[src/rtl/adc_spi_captura.sv]
// ============================================================================
// adc_spi_captura
// ----------------------------------------------------------------------------
// Serial capture front end for an external 12-bit SPI ADC (PmodAD1 class).
// A free-running sample timer starts one conversion frame every PERIODO clocks.
// During a frame the block drives CS_n low and generates SCLK. It shifts the
// ADC data in MSB first and presents the low ANCHO bits as a parallel sample.
// A one-clock strobe marks the cycle in which the sample is updated.
// dato_out/listo feed the datos/enable inputs of the downstream holding
// register, which runs in the same clock domain.
//
// Optional feature (macro PROMEDIO4_EN):
//   When PROMEDIO4_EN is defined, four consecutive frames are summed.
//   Only the fourth frame strobes. It presents the truncated average.
//   When PROMEDIO4_EN is undefined, every frame strobes its own sample.
//
// Parameters:
//   ANCHO      sample width (ANCHO <= BITS_TRAMA-1)
//   BITS_TRAMA SCLK cycles per frame
//   DIV        clk cycles per SCLK half period (>= 2)
//   PERIODO    clk cycles between conversion starts
//   QUIET      clk cycles CS_n is held high after a frame
//
// Ports:
//   clk        in   system clock, rising edge
//   reset      in   asynchronous reset, active low
//   habilitar  in   1 = free-running sampling, 0 = finish frame then idle
//   sdata      in   ADC serial data
//   cs_n       out  ADC chip select, active low
//   sclk       out  ADC serial clock, idles high
//   dato_out   out  last completed sample, held between strobes
//   listo      out  one-clock strobe, dato_out updated this cycle
// ============================================================================
module adc_spi_captura #(
   parameter int ANCHO      = 12,
   parameter int BITS_TRAMA = 16,
   parameter int DIV        = 4,
   parameter int PERIODO    = 1000,
   parameter int QUIET      = 4
) (
   input  logic             clk,
   input  logic             reset,
   input  logic             habilitar,
   input  logic             sdata,
   output logic             cs_n,
   output logic             sclk,
   output logic [ANCHO-1:0] dato_out,
   output logic             listo
);

   localparam int TW = $clog2(PERIODO + 1);
   localparam int DW = $clog2(DIV + 1);
   localparam int BW = $clog2(BITS_TRAMA + 1);
   localparam int QW = $clog2(QUIET + 1);

   localparam logic [TW-1:0] TIMER_MAX = TW'(PERIODO - 1);
   localparam logic [DW-1:0] DIV_MAX   = DW'(DIV - 1);
   localparam logic [BW-1:0] BITS_FIN  = BW'(BITS_TRAMA);
   localparam logic [QW-1:0] QUIET_MAX = QW'(QUIET - 1);

   typedef enum logic [1:0] {
      REPOSO,
      CONVERSION,
      QUIETO
   } estado_t;

   estado_t          estado_q;
   logic [TW-1:0]    timer_q, timer_d;
   logic             tick;
   logic [DW-1:0]    div_q;
   logic [BW-1:0]    bits_q;
   logic [QW-1:0]    quiet_q;
   logic [ANCHO-1:0] shift_q;
   logic [ANCHO-1:0] dato_q;
   logic             cs_n_q;
   logic             sclk_q;
   logic             listo_q;

`ifdef PROMEDIO4_EN
   logic [ANCHO+1:0] acc_q;
   logic [ANCHO+1:0] suma;
   logic [1:0]       tramas_q;

   // Running sum including the frame that is just completing.
   always_comb begin
      suma = acc_q + {2'b00, shift_q};
   end
`endif

   // The sample timer only runs while sampling is enabled.
   // Dropping habilitar parks it at zero, so re-enabling gives a full period
   // before the next frame.
   always_comb begin
      timer_d = timer_q;
      if (!habilitar) begin
         timer_d = '0;
      end else if (timer_q == TIMER_MAX) begin
         timer_d = '0;
      end else begin
         timer_d = timer_q + 1'b1;
      end
   end

   assign tick = habilitar && (timer_q == TIMER_MAX);

   always_ff @(posedge clk or negedge reset) begin
      if (!reset) begin
         timer_q <= '0;
      end else begin
         timer_q <= timer_d;
      end
   end

   // Frame sequencer with registered SPI pins and strobe.
   // The shift register is only ANCHO wide, so leading frame bits fall off
   // the top on their own.
   // A tick that arrives outside REPOSO is simply not looked at.
   always_ff @(posedge clk or negedge reset) begin
      if (!reset) begin
         estado_q <= REPOSO;
         cs_n_q   <= 1'b1;
         sclk_q   <= 1'b1;
         div_q    <= '0;
         bits_q   <= '0;
         quiet_q  <= '0;
         shift_q  <= '0;
         dato_q   <= '0;
         listo_q  <= 1'b0;
`ifdef PROMEDIO4_EN
         acc_q    <= '0;
         tramas_q <= '0;
`endif
      end else begin
         listo_q <= 1'b0;
`ifdef PROMEDIO4_EN
         if (!habilitar) begin
            acc_q    <= '0;
            tramas_q <= '0;
         end
`endif
         case (estado_q)
            REPOSO: begin
               cs_n_q <= 1'b1;
               sclk_q <= 1'b1;
               if (tick) begin
                  estado_q <= CONVERSION;
                  cs_n_q   <= 1'b0;
                  div_q    <= '0;
                  bits_q   <= '0;
               end
            end

            CONVERSION: begin
               if (bits_q == BITS_FIN) begin
                  // The last rising edge happened one clock ago; close the frame.
                  estado_q <= QUIETO;
                  cs_n_q   <= 1'b1;
                  sclk_q   <= 1'b1;
                  quiet_q  <= '0;
`ifdef PROMEDIO4_EN
                  if (habilitar) begin
                     if (tramas_q == 2'd3) begin
                        dato_q   <= suma[ANCHO+1:2];
                        listo_q  <= 1'b1;
                        acc_q    <= '0;
                        tramas_q <= '0;
                     end else begin
                        acc_q    <= suma;
                        tramas_q <= tramas_q + 1'b1;
                     end
                  end
`else
                  dato_q  <= shift_q;
                  listo_q <= 1'b1;
`endif
               end else if (div_q == DIV_MAX) begin
                  div_q  <= '0;
                  sclk_q <= ~sclk_q;
                  // The ADC updates sdata on falling edges, so sample on the rise.
                  if (!sclk_q) begin
                     shift_q <= {shift_q[ANCHO-2:0], sdata};
                     bits_q  <= bits_q + 1'b1;
                  end
               end else begin
                  div_q <= div_q + 1'b1;
               end
            end

            QUIETO: begin
               cs_n_q <= 1'b1;
               sclk_q <= 1'b1;
               if (quiet_q == QUIET_MAX) begin
                  estado_q <= REPOSO;
               end else begin
                  quiet_q <= quiet_q + 1'b1;
               end
            end

            default: begin
               estado_q <= REPOSO;
               cs_n_q   <= 1'b1;
               sclk_q   <= 1'b1;
            end
         endcase
      end
   end

   assign cs_n     = cs_n_q;
   assign sclk     = sclk_q;
   assign dato_out = dato_q;
   assign listo    = listo_q;

endmodule

[config.mk]
export PLATFORM = asap7
export DESIGN_NAME = adc_spi_captura
export DESIGN_NICKNAME = d
export VERILOG_FILES = /design/src/rtl/adc_spi_captura.sv
export SDC_FILE = /design/constraint.sdc
export NUM_CORES = 1
export LEC_CHECK = 0
export ABC_AREA = 1
export BUFFER_PORTS_ARGS = -buffer_cell BUFx2_ASAP7_75t_R
export CAP_MARGIN = 20
export CORE_UTILIZATION = 47
export CORNER = TC
export DETAILED_ROUTE_END_ITERATION = 16
export PLACE_DENSITY = 0.66
export REMOVE_ABC_BUFFERS = 1
export SYNTH_ARGS = -nofsm -noshare
export SYNTH_HDL_FRONTEND = slang
export SYNTH_SLANG_ARGS = --single-unit
[constraint.sdc]
# times in ps, capacitances in fF
create_clock -name clk -period 480 [get_ports clk]
set_clock_uncertainty 15 [all_clocks]
set_input_delay 96 -clock clk [delete_from_list [all_inputs] [get_ports clk]]
set_output_delay 96 -clock clk [all_outputs]
set_load 2 [all_outputs]
==> impl_metrics.ini, run 1 <==
[status]
status = complete, no violations

[worst_setup_path]
start_kind = flip-flop
cp.arrival_ps = 359
cp_max_fo = 29
critPathRequiredTime_ps = 505
cp-end-kind = flip-flop
worstSetupPathType = flip-flop to flip-flop

[final_layout]
antenna_cells = 0
drive_gt1_frac = 0.1768
finish.utilization = 0.5549
nets = 331
area_growth_pct = 13.66

[synthesis]
synthTopCellsByArea = DFFASRHQNx1 51%, NOR2x1 9.1%, INVx1 5.7%
avgSynthCellArea_um2 = 0.1448
synth_top_area_cell = DFFASRHQNx1
synth_compound_area_frac = 0.1335
ys.warnings.count = 1
yosysTopAreaCellShare = 0.5074
synth_comb_area_leader = simple AND/OR/NAND/NOR gates
synth_simple_gate_area_frac = 0.2447
yosysUniqueCellTypes = 26
synth_seq_cells = 50
synthAdderAreaFrac = 0
synthCells = 258
ys_seq_area_frac = 0.5074
syn-cell-area_um2 = 37.35
synth_xor_area_frac = 0.02147

[power]
peakVddDrop_uv = 1211
power_density_nw_per_um2 = 3131
cellLeakagePower_nw = 29.15

[route]
dr.pass1.iters = 3
drt-total-wl_um = 505
drt-initial-drc-count = 64
wl_per_cell_um = 1.288
drc = 0
final_antenna_net_count = 0
num_vias = 2160
vias_per_cell = 5.510

[floorplanning]
io_pins = 19
initial_utilization = 0.4882
die_w_um = 10.91
core_um2 = 76.52
die_h_um = 10.91
fp-row-count = 32
dieArea_um2 = 119.1

[clock_network]
postCtsHoldBufs = 0
postCtsResizedCells = 0
clk_latency_ps = 57
cts_sinks = 50
cts_root_buf = BUFx2
postCtsSetupBuffers = 0
clk_pin_slew_worst_paths_ps = 43
cts_tree = built
cts_buffers = 5
cts_max_level = 2
cts_buffer_depth = 2

[placed_design]
place.port_buffers = 18
pre_cts_slack_ps = 150.9
gp_congestion = 0.5305
dpl.hpwl_um = 372.2

[grt]
grt_max_degree = 31
grt-ovfl-total = 0
grt_first_pass_wirelength_um = 882
track_usage = 0.05505
grt_pass1_vias = 2028

[sta]
max_slew_margin = 0.5265
worstMarginPinSlew_ps = 151.5
hold_viol = 0
setup_slack_ps = 146.6
fin_crit_sh = 0.6945
setup_viol = 0
slew_viol_final = 0
max_clock_freq_mhz = 3000
grt_setup_unrepaired = false
tns_ps = 0
finalCriticalPeriod_ps = 333.4

[worst_hold_path]
hp-class = primary input to asynchronous set/reset pin

[run]
maxCapViolations = 0
## metal layers
metal | global-route usage | wire length [µm] | vias up
M1 | - | - | 876
M2 | 0.1317 | 218 | 1197
M3 | 0.1070 | 247 | 71
M4 | 0.01538 | 27 | 16
M5 | 0.01597 | 12 | 0
M6 | 0 | 0 | 0
M7 | 0 | 0 | -
## cell families (layout without fill, tap and decap cells)
logic type / Yosys count / count (layout)
AOI/OAI and AO/OA: 49 / 49
xor gates and xnor gates: 5 / 5
buffers and inverters: 60 / 81
DFF: 50 / 50
other: 1 / 50
and+or+nand+nor: 93 / 93
## critical path, cell delays in order (launching register included)
cell,delay [ps]
DFFASRHQNx1,85
NAND2x1,25
NOR2x1,17
AOI21x1,43
NAND2x2,66
NAND2x1,28
OA21x2,25
## sequential cells by signal, summed over array words and instances, names as in the netlist
signal,cells
estado_q,2
sclk,1
dato_out,12
div_q,3
cs_n,1
bits_q,5
shift_q,12
listo,1
timer_q,10
quiet_q,3
## area by class of cell
type                            instances  area (µm²)
Clock buffer                            7      0.5103
Clock inverter                          1     0.07290
Fill cell                             413       34.06
Inverter                               53       2.449
Multi-Input combinational cell        147       14.93
Sequential cell                        50       18.95
Tap cell                               64       1.866
Tie cell                               50       2.187
Timing Repair Buffer                   20       1.487
## synthesized netlist by cell type (all sizes together)
library cell / count
AND4: 1
AND2: 5
NAND2: 22
AOI21: 6
OAI21: 11
INV: 53
AND3: 10
XOR2: 5
OR3: 3
BUF: 7
NOR3: 3
NOR2: 40
NAND3: 9
DFFASRHQN: 50
OA21: 5
AO21: 27
TIEHI: 1
## path summary, 6_finish.rpt
check | start | to | slack [ps] | cells past startpoint
setup / recovery | bits_q[2] | shift_q[11] | 147 | 6
hold / removal | reset | div_q[2] | 26 | 1
setup reg to reg | bits_q[2] | shift_q[11] | 147 | 6
hold reg to reg | quiet_q[2] | quiet_q[2] | 39 | 1
max in group asynchronous | reset | quiet_q[2] | 326 | 2
min in group clk | quiet_q[2] | quiet_q[2] | 39 | 1
## per-stage QoR
stage                     hold WS (ps)  total power, mW  std cells  area [µm²]
final                            26.26           0.1329        392       42.46
after global routing             26.78           0.1382        392       42.46
after CTS                        28.19           0.1342        392       42.46
after detailed placement         41.33          0.08232        384       41.87
after global placement           40.95          0.08229        384       41.87
after floorplan                  38.55          0.07894        300       38.52
## power breakdown
group | switching [mW] | total (mW) | internal (mW)
sequential | 0.000527 | 0.0712 | 0.0707
clock | 0.0378 | 0.0535 | 0.0156
combinational | 0.00684 | 0.00826 | 0.00139
## cells in the final DEF (no fill, tap or decap)
cell,count
DFFASRHQNx1,50
TIEHIx1,50
INVx1,49
NOR2x1,39
BUFx2,25
NAND2x1,21
AO21x1,18
OAI21x1,11
AND3x1,10
NAND3x1,9
AO21x2,9
AOI21x1,6
XOR2x2,5
AND2x2,5
OA21x2,5
OR3x1,3
NOR3x1,3
INVx2,2
BUFx3,2
NOR2x2,1
INVx4,1
AND4x1,1
NAND2x2,1
INVx5,1
INVx3,1
Power figures use the tool's default switching activity.
==> run 2, diff against run 1 <==
--- a/config.mk
+++ b/config.mk
@@ -11,7 +11,7 @@
 export CORE_UTILIZATION = 47
 export CORNER = TC
 export DETAILED_ROUTE_END_ITERATION = 16
-export PLACE_DENSITY = 0.66
+export PLACE_DENSITY = 0.69
 export REMOVE_ABC_BUFFERS = 1
 export SYNTH_ARGS = -nofsm -noshare
 export SYNTH_HDL_FRONTEND = slang
==> constraint.sdc (replaced) <==
# times in ps, capacitances in fF
create_clock -name clk -period 279 [get_ports clk]
set_clock_uncertainty 15 [all_clocks]
set_input_delay 55.8 -clock clk [delete_from_list [all_inputs] [get_ports clk]]
set_output_delay 55.8 -clock clk [all_outputs]
set_load 2 [all_outputs]
==> run 2 against run 1 <==
  * Sequential cell count did not move
  * Final cell count rose by 3.3%
  * Clock power is 73% higher
  * Critical path depth is the same
  * Non-clock buffer count grew 13
  * Total power up 73%
  * Worst setup slack worse by 130 ps
  * Utilization grew 1.6 points
  * First-iteration DRC count shrank 69%
  * Sequential share of layout area down 1.3 points
  * Critical path type unchanged
==> impl_metrics.ini, run 2 (synthesis gave the netlist of run 1 again) <==
[clock_network]
cts_root_buf = BUFx2
clk_pin_slew_worst_paths_ps = 44
clk_latency_ps = 58
cts_buffers = 5
cts_tree = built
postCtsResizedCells = 0
cts_sinks = 50
cts_buffer_depth = 2
cts_max_level = 2

[floorplanning]
io_pins = 19
die_h_um = 10.91
fp-row-count = 32
core_um2 = 76.52
die_w_um = 10.91
initial_utilization = 0.4882
dieArea_um2 = 119.1

[grt]
grt_pass1_vias = 2061
track_usage = 0.05765
grt_max_degree = 27
grt-ovfl-total = 0
grt_first_pass_wirelength_um = 916

[power]
peakVddDrop_uv = 1919
power_mw = 0.2299
power_density_nw_per_um2 = 5262
cellLeakagePower_nw = 31.90

[sta]
finalCriticalPeriod_ps = 265.6
setup_slack_ps = 13.41
max_clock_freq_mhz = 3765
max_slew_margin = 0.6173
setup_viol = 0
slew_viol_final = 0
fin_crit_sh = 0.9519
worstMarginPinSlew_ps = 122.5
tns_ps = 0
grt_setup_unrepaired = false
hold_viol = 0

[worst_setup_path]
reg2reg_depth = 6
start_kind = flip-flop
cp.arrival_ps = 290
critPathRequiredTime_ps = 304
r2r_start = timer_q[0]
cp-startpoint = timer_q[0]
cp_max_fo = 5
cp-end-kind = flip-flop
r2r_end = bits_q[0]
worstSetupPathType = flip-flop to flip-flop
reg2reg_slack_ps = 13

[final_layout]
drive_gt1_frac = 0.2082
final_cell_mix = 50 x DFFASRHQNx1, 50 x TIEHIx1, 49 x INVx1, 39 x NOR2x1, 26 x BUFx2
finish.utilization = 0.5711
fillers = 451
antenna_cells = 0
area_growth_pct = 16.98
final_area_um2 = 43.70
nets = 344

[status]
status = complete, no violations

[placed_design]
placed_area_um2 = 42.95
gp_congestion = 0.5042
place.port_buffers = 18
pre_cts_slack_ps = 18.07
dpl.hpwl_um = 395

[route]
drt-total-wl_um = 520
drt-initial-drc-count = 20
dr.pass1.iters = 4
routed-wl-m4_um = 22
num_vias = 2214
final_antenna_net_count = 0
wl_m3_um = 258
vias_per_cell = 5.467
drc = 0
wl_m2_um = 225
wl_per_cell_um = 1.284

[worst_hold_path]
hold_start = sdata
hp-class = primary input to flip-flop
min_to = shift_q[0]
whs_path_depth = 3

[run]
maxCapViolations = 0
-- run 2: cell types whose count changed in the layout (fill, tap and decap cells not counted), sizes merged --
cell | previous run | this run
INV | 54 | 55
BUF | 27 | 39
-- run 2: cell type report --
class,instances,area (µm²),share of cell area
Inverter,53,2.449,0.05606
Tie cell,50,2.187,0.05005
Timing Repair Buffer,33,2.712,0.06206
Sequential cell,50,18.95,0.4338
Multi-Input combinational cell,147,14.93,0.3417
Tap cell,64,1.866,0.04271
Clock buffer,6,0.4374,0.01001
Clock inverter,2,0.1604,0.003670
-- run 2: how the worst max path moves through the flow --
stage,endpoint,slack (ps),depth (start not counted)
2_1_floorplan,bits_q[2],-26,7
3_3_place_gp,bits_q[2],22,6
3_5_place_dp,bits_q[2],18,6
4_1_cts,bits_q[0],13,6
5_1_grt,bits_q[2],3,6
6_report,bits_q[0],13,6
-- run 2: timing repair --
action,4_1_cts,5_1_grt
setup endpoints to repair,0,0
hold endpoints to repair,26,0
hold buffers,2,0
setup buffers,0,0
-- run 2: per-layer routing --
layer	share of wire	track usage	up-vias
M7	0	0	-
M6	0	0	0
M1	-	-	902
M5	0.025	0.01667	0
M2	0.43	0.1360	1242
M3	0.50	0.1126	53
M4	0.042	0.01739	17
-- run 2: power breakdown --
group          leakage [nW]  total, mW  switching [mW]  internal (mW)
Sequential             7.39      0.122        0.000898          0.122
Clock                 0.588     0.0925          0.0673         0.0252
Combinational          23.9     0.0150          0.0120        0.00299
Total                  31.9      0.230          0.0802          0.150
-- run 2: critical path: stages, from the launching register on --
cell         delay, ps
DFFASRHQNx1         74
NOR2x1              33
NAND2x1             31
NOR2x1              20
NAND3x1             42
NAND3x1             18
NAND2x1             14
-- run 2: stage by stage --
stage | std cells | hold WS [ps]
2_1_floorplan | 300 | 14.13
3_3_place_gp | 395 | 39.79
4_1_cts | 405 | 6.730
3_5_place_dp | 395 | 40.54
6_report | 405 | 8.250
5_1_grt | 405 | 5.082
==> run 3, diff against run 2 <==
--- a/config.mk
+++ b/config.mk
@@ -5,7 +5,7 @@
 export SDC_FILE = /design/constraint.sdc
 export NUM_CORES = 1
 export LEC_CHECK = 0
-export ABC_AREA = 1
+export ABC_AREA = 0
 export BUFFER_PORTS_ARGS = -buffer_cell BUFx2_ASAP7_75t_R
 export CAP_MARGIN = 20
 export CORE_UTILIZATION = 47
==> run 3 against run 2 <==
  * The flow now finishes with violations (setup timing)
  * Critical path depth stayed put
  * Combinational power increased by 35%
  * First-iteration DRC count increased by 100%
  * Critical endpoint is now bits_q[3]
==> impl_metrics.ini, run 3 <==
[power]
power_mw = 0.2600
p_sw_mw = 0.08490
peakVddDrop_uv = 2232
cellLeakagePower_nw = 36.34
switching_share = 0.3266
power_frac_comb = 0.078
power_density_nw_per_um2 = 6083
power_frac_clock = 0.414
p_int_mw = 0.1750
seq_power_share = 0.508

[route]
num_vias = 2210
wl_per_cell_um = 1.291
dr.pass1.iters = 2
vias_per_cell = 5.740
drt-total-wl_um = 497
drc = 0
final_antenna_net_count = 0
drt-initial-drc-count = 40

[sta]
setup_viol = 5
setup_slack_ps = -8.489
grt_setup_unrepaired = true
max_clock_freq_mhz = 3478
worstMarginPinSlew_ps = 64.19
fin_crit_sh = 1.030
hold_ws_ps = 14.66
finalCriticalPeriod_ps = 287.5
max_slew_margin = 0.7994
slew_viol_final = 0
hold_viol = 0

[clock_network]
cts_tree = built
cts_max_level = 2
cts_buffer_depth = 2
cts_sinks = 50
clk_latency_ps = 59
cts_root_buf = BUFx2
clk_pin_slew_worst_paths_ps = 46
cts_buffers = 5

[synthesis]
synthCells = 212
synthTopCellsByArea = DFFASRHQNx1 57%, NAND2x1 5.3%, AOI21x1 4.9%
synth_seq_cells = 50
ys.flop_type = DFFASRHQNx1
ys.warnings.count = 1
async_reset_ff_frac = 1.000
ys_seq_area_frac = 0.5707
yosysTopAreaCellShare = 0.5707
avgSynthCellArea_um2 = 0.1567
yosysMostFrequentCell = DFFASRHQNx1
synth_top_area_cell = DFFASRHQNx1
ys_top_cells_by_count = 50 x DFFASRHQNx1, 30 x INVx1, 20 x NAND2x1
yosysUniqueCellTypes = 26
syn-cell-area_um2 = 33.21

[worst_setup_path]
r2r_start = timer_q[0]
reg2reg_slack_ps = -8
cp-end-kind = flip-flop
critPathRequiredTime_ps = 320
r2r_end = bits_q[3]
reg2reg_depth = 6
cp.arrival_ps = 329
worstSetupPathType = flip-flop to flip-flop
start_kind = flip-flop
cp_max_fo = 4

[final_layout]
final_cell_mix = 50 x DFFASRHQNx1, 50 x TIEHIx1, 34 x BUFx3, 29 x INVx1, 29 x BUFx2
fillers = 378
multiInputGateArea_um2 = 12.60
seq_area_um2 = 18.95
nets = 328
drive_gt1_frac = 0.3477
area_growth_pct = 28.67
antenna_cells = 0

[worst_hold_path]
hold_start = sdata
min_to = shift_q[0]
whs_path_depth = 3
hp-class = primary input to flip-flop

[floorplanning]
fp-row-count = 30
die_h_um = 10.41
io_pins = 19
initial_utilization = 0.4899
dieArea_um2 = 108.3
core_um2 = 67.80
die_w_um = 10.41

[status]
status = finished, violations left
violations = setup timing

[run]
maxCapViolations = 0

[placed_design]
place.port_buffers = 18
gp_congestion = 0.5273
dpl.hpwl_um = 364.2

[grt]
grt_pass1_vias = 2015
grt_max_degree = 37
grt-ovfl-total = 0
track_usage = 0.05937
grt_first_pass_wirelength_um = 868
run 3: cell types whose count changed after synthesis, sizes merged, moves of 8 or more:
cell   change
NOR2      -38
INV       -23
AO21      -18
AND2      +12
OA21      +11
AOI21      +8
NAND3      -8
run 3: worst max path at each step:
stage          startpoint  cells past startpoint        end
6_report       timer_q[0]                      6  bits_q[3]
5_1_grt        timer_q[0]                      6  bits_q[3]
4_1_cts        timer_q[0]                      6  bits_q[3]
3_5_place_dp   timer_q[1]                      6  bits_q[3]
3_3_place_gp   timer_q[1]                      6  bits_q[2]
2_1_floorplan  timer_q[0]                      5   div_q[1]
run 3: power by group through the flow:
stage	combinational (mW)	sequential, mW	clock, mW
floorplan	0.00905	0.138	0
global placement	0.0172	0.137	0
detailed placement	0.0173	0.137	0
CTS	0.0200	0.132	0.110
global route	0.0219	0.132	0.115
finish	0.0203	0.132	0.108
run 3: per-stage QoR:
stage | worst slack [ps] | setup TNS (ps) | area, µm² | cells | utilization
floorplan | -43.83 | -876.0 | 34.98 | 256 | -
global placement | -16.73 | -95.26 | 40.75 | 363 | 0.6011
detailed placement | -19.66 | -116.0 | 40.75 | 363 | 0.6011
CTS | -9.037 | -24.85 | 42.22 | 380 | 0.6228
global route | -18.50 | -91.94 | 42.73 | 385 | 0.6303
finish | -8.489 | -23.34 | 42.73 | 385 | 0.6303
run 3: final cells by class:
cell class                 count  share of cell area
clock buffer                   6             0.01331
clock inverter                 2            0.004435
inverter                      30             0.03105
multi-input combinational    126              0.2948
sequential                    50              0.4435
tap                           60             0.04094
tie                           50             0.05118
timing repair buffer          61              0.1208
run 3: critical path: stages, from the launching register on:
cell and delay, ps:
DFFASRHQNx1 69, OR3x1 36, OR5x1 42, OR5x1 47, BUFx3 25, AO32x1 31, AO21x1 21
run 3: layer usage:
metal | wire, µm | GRT usage | share of wire | vias to the layer above
M7 | 0 | 0 | 0 | -
M6 | 0 | 0 | 0 | 0
M5 | 14 | 0.01691 | 0.028 | 0
M4 | 29 | 0.01774 | 0.058 | 16
M3 | 251 | 0.1196 | 0.51 | 75
M2 | 200 | 0.1364 | 0.40 | 1245
M1 | - | - | - | 874
run 3: what timing repair did:
| action | in CTS | in global routing |
|---|---|---|
| cloned | 0 | 1 |
| pin swaps | 6 | 1 |
| resized for setup | 0 | 4 |
| setup buffers | 4 | 3 |
| hold buffers | 5 | 1 |
| endpoints found under the setup margin | 11 | 31 |
| hold endpoints to repair | 17 | 2 |
run 3: cells by family after synthesis:
| family | after synthesis | share of synthesized area |
|---|---|---|
| buffers and inverters | 35 | 0.05092 |
| other | 1 | 0.001317 |
| xor gates and xnor gates | 2 | 0.009658 |
| AOI/OAI and AO/OA | 51 | 0.1677 |
| and+or+nand+nor | 73 | 0.1997 |
| DFF | 50 | 0.5707 |
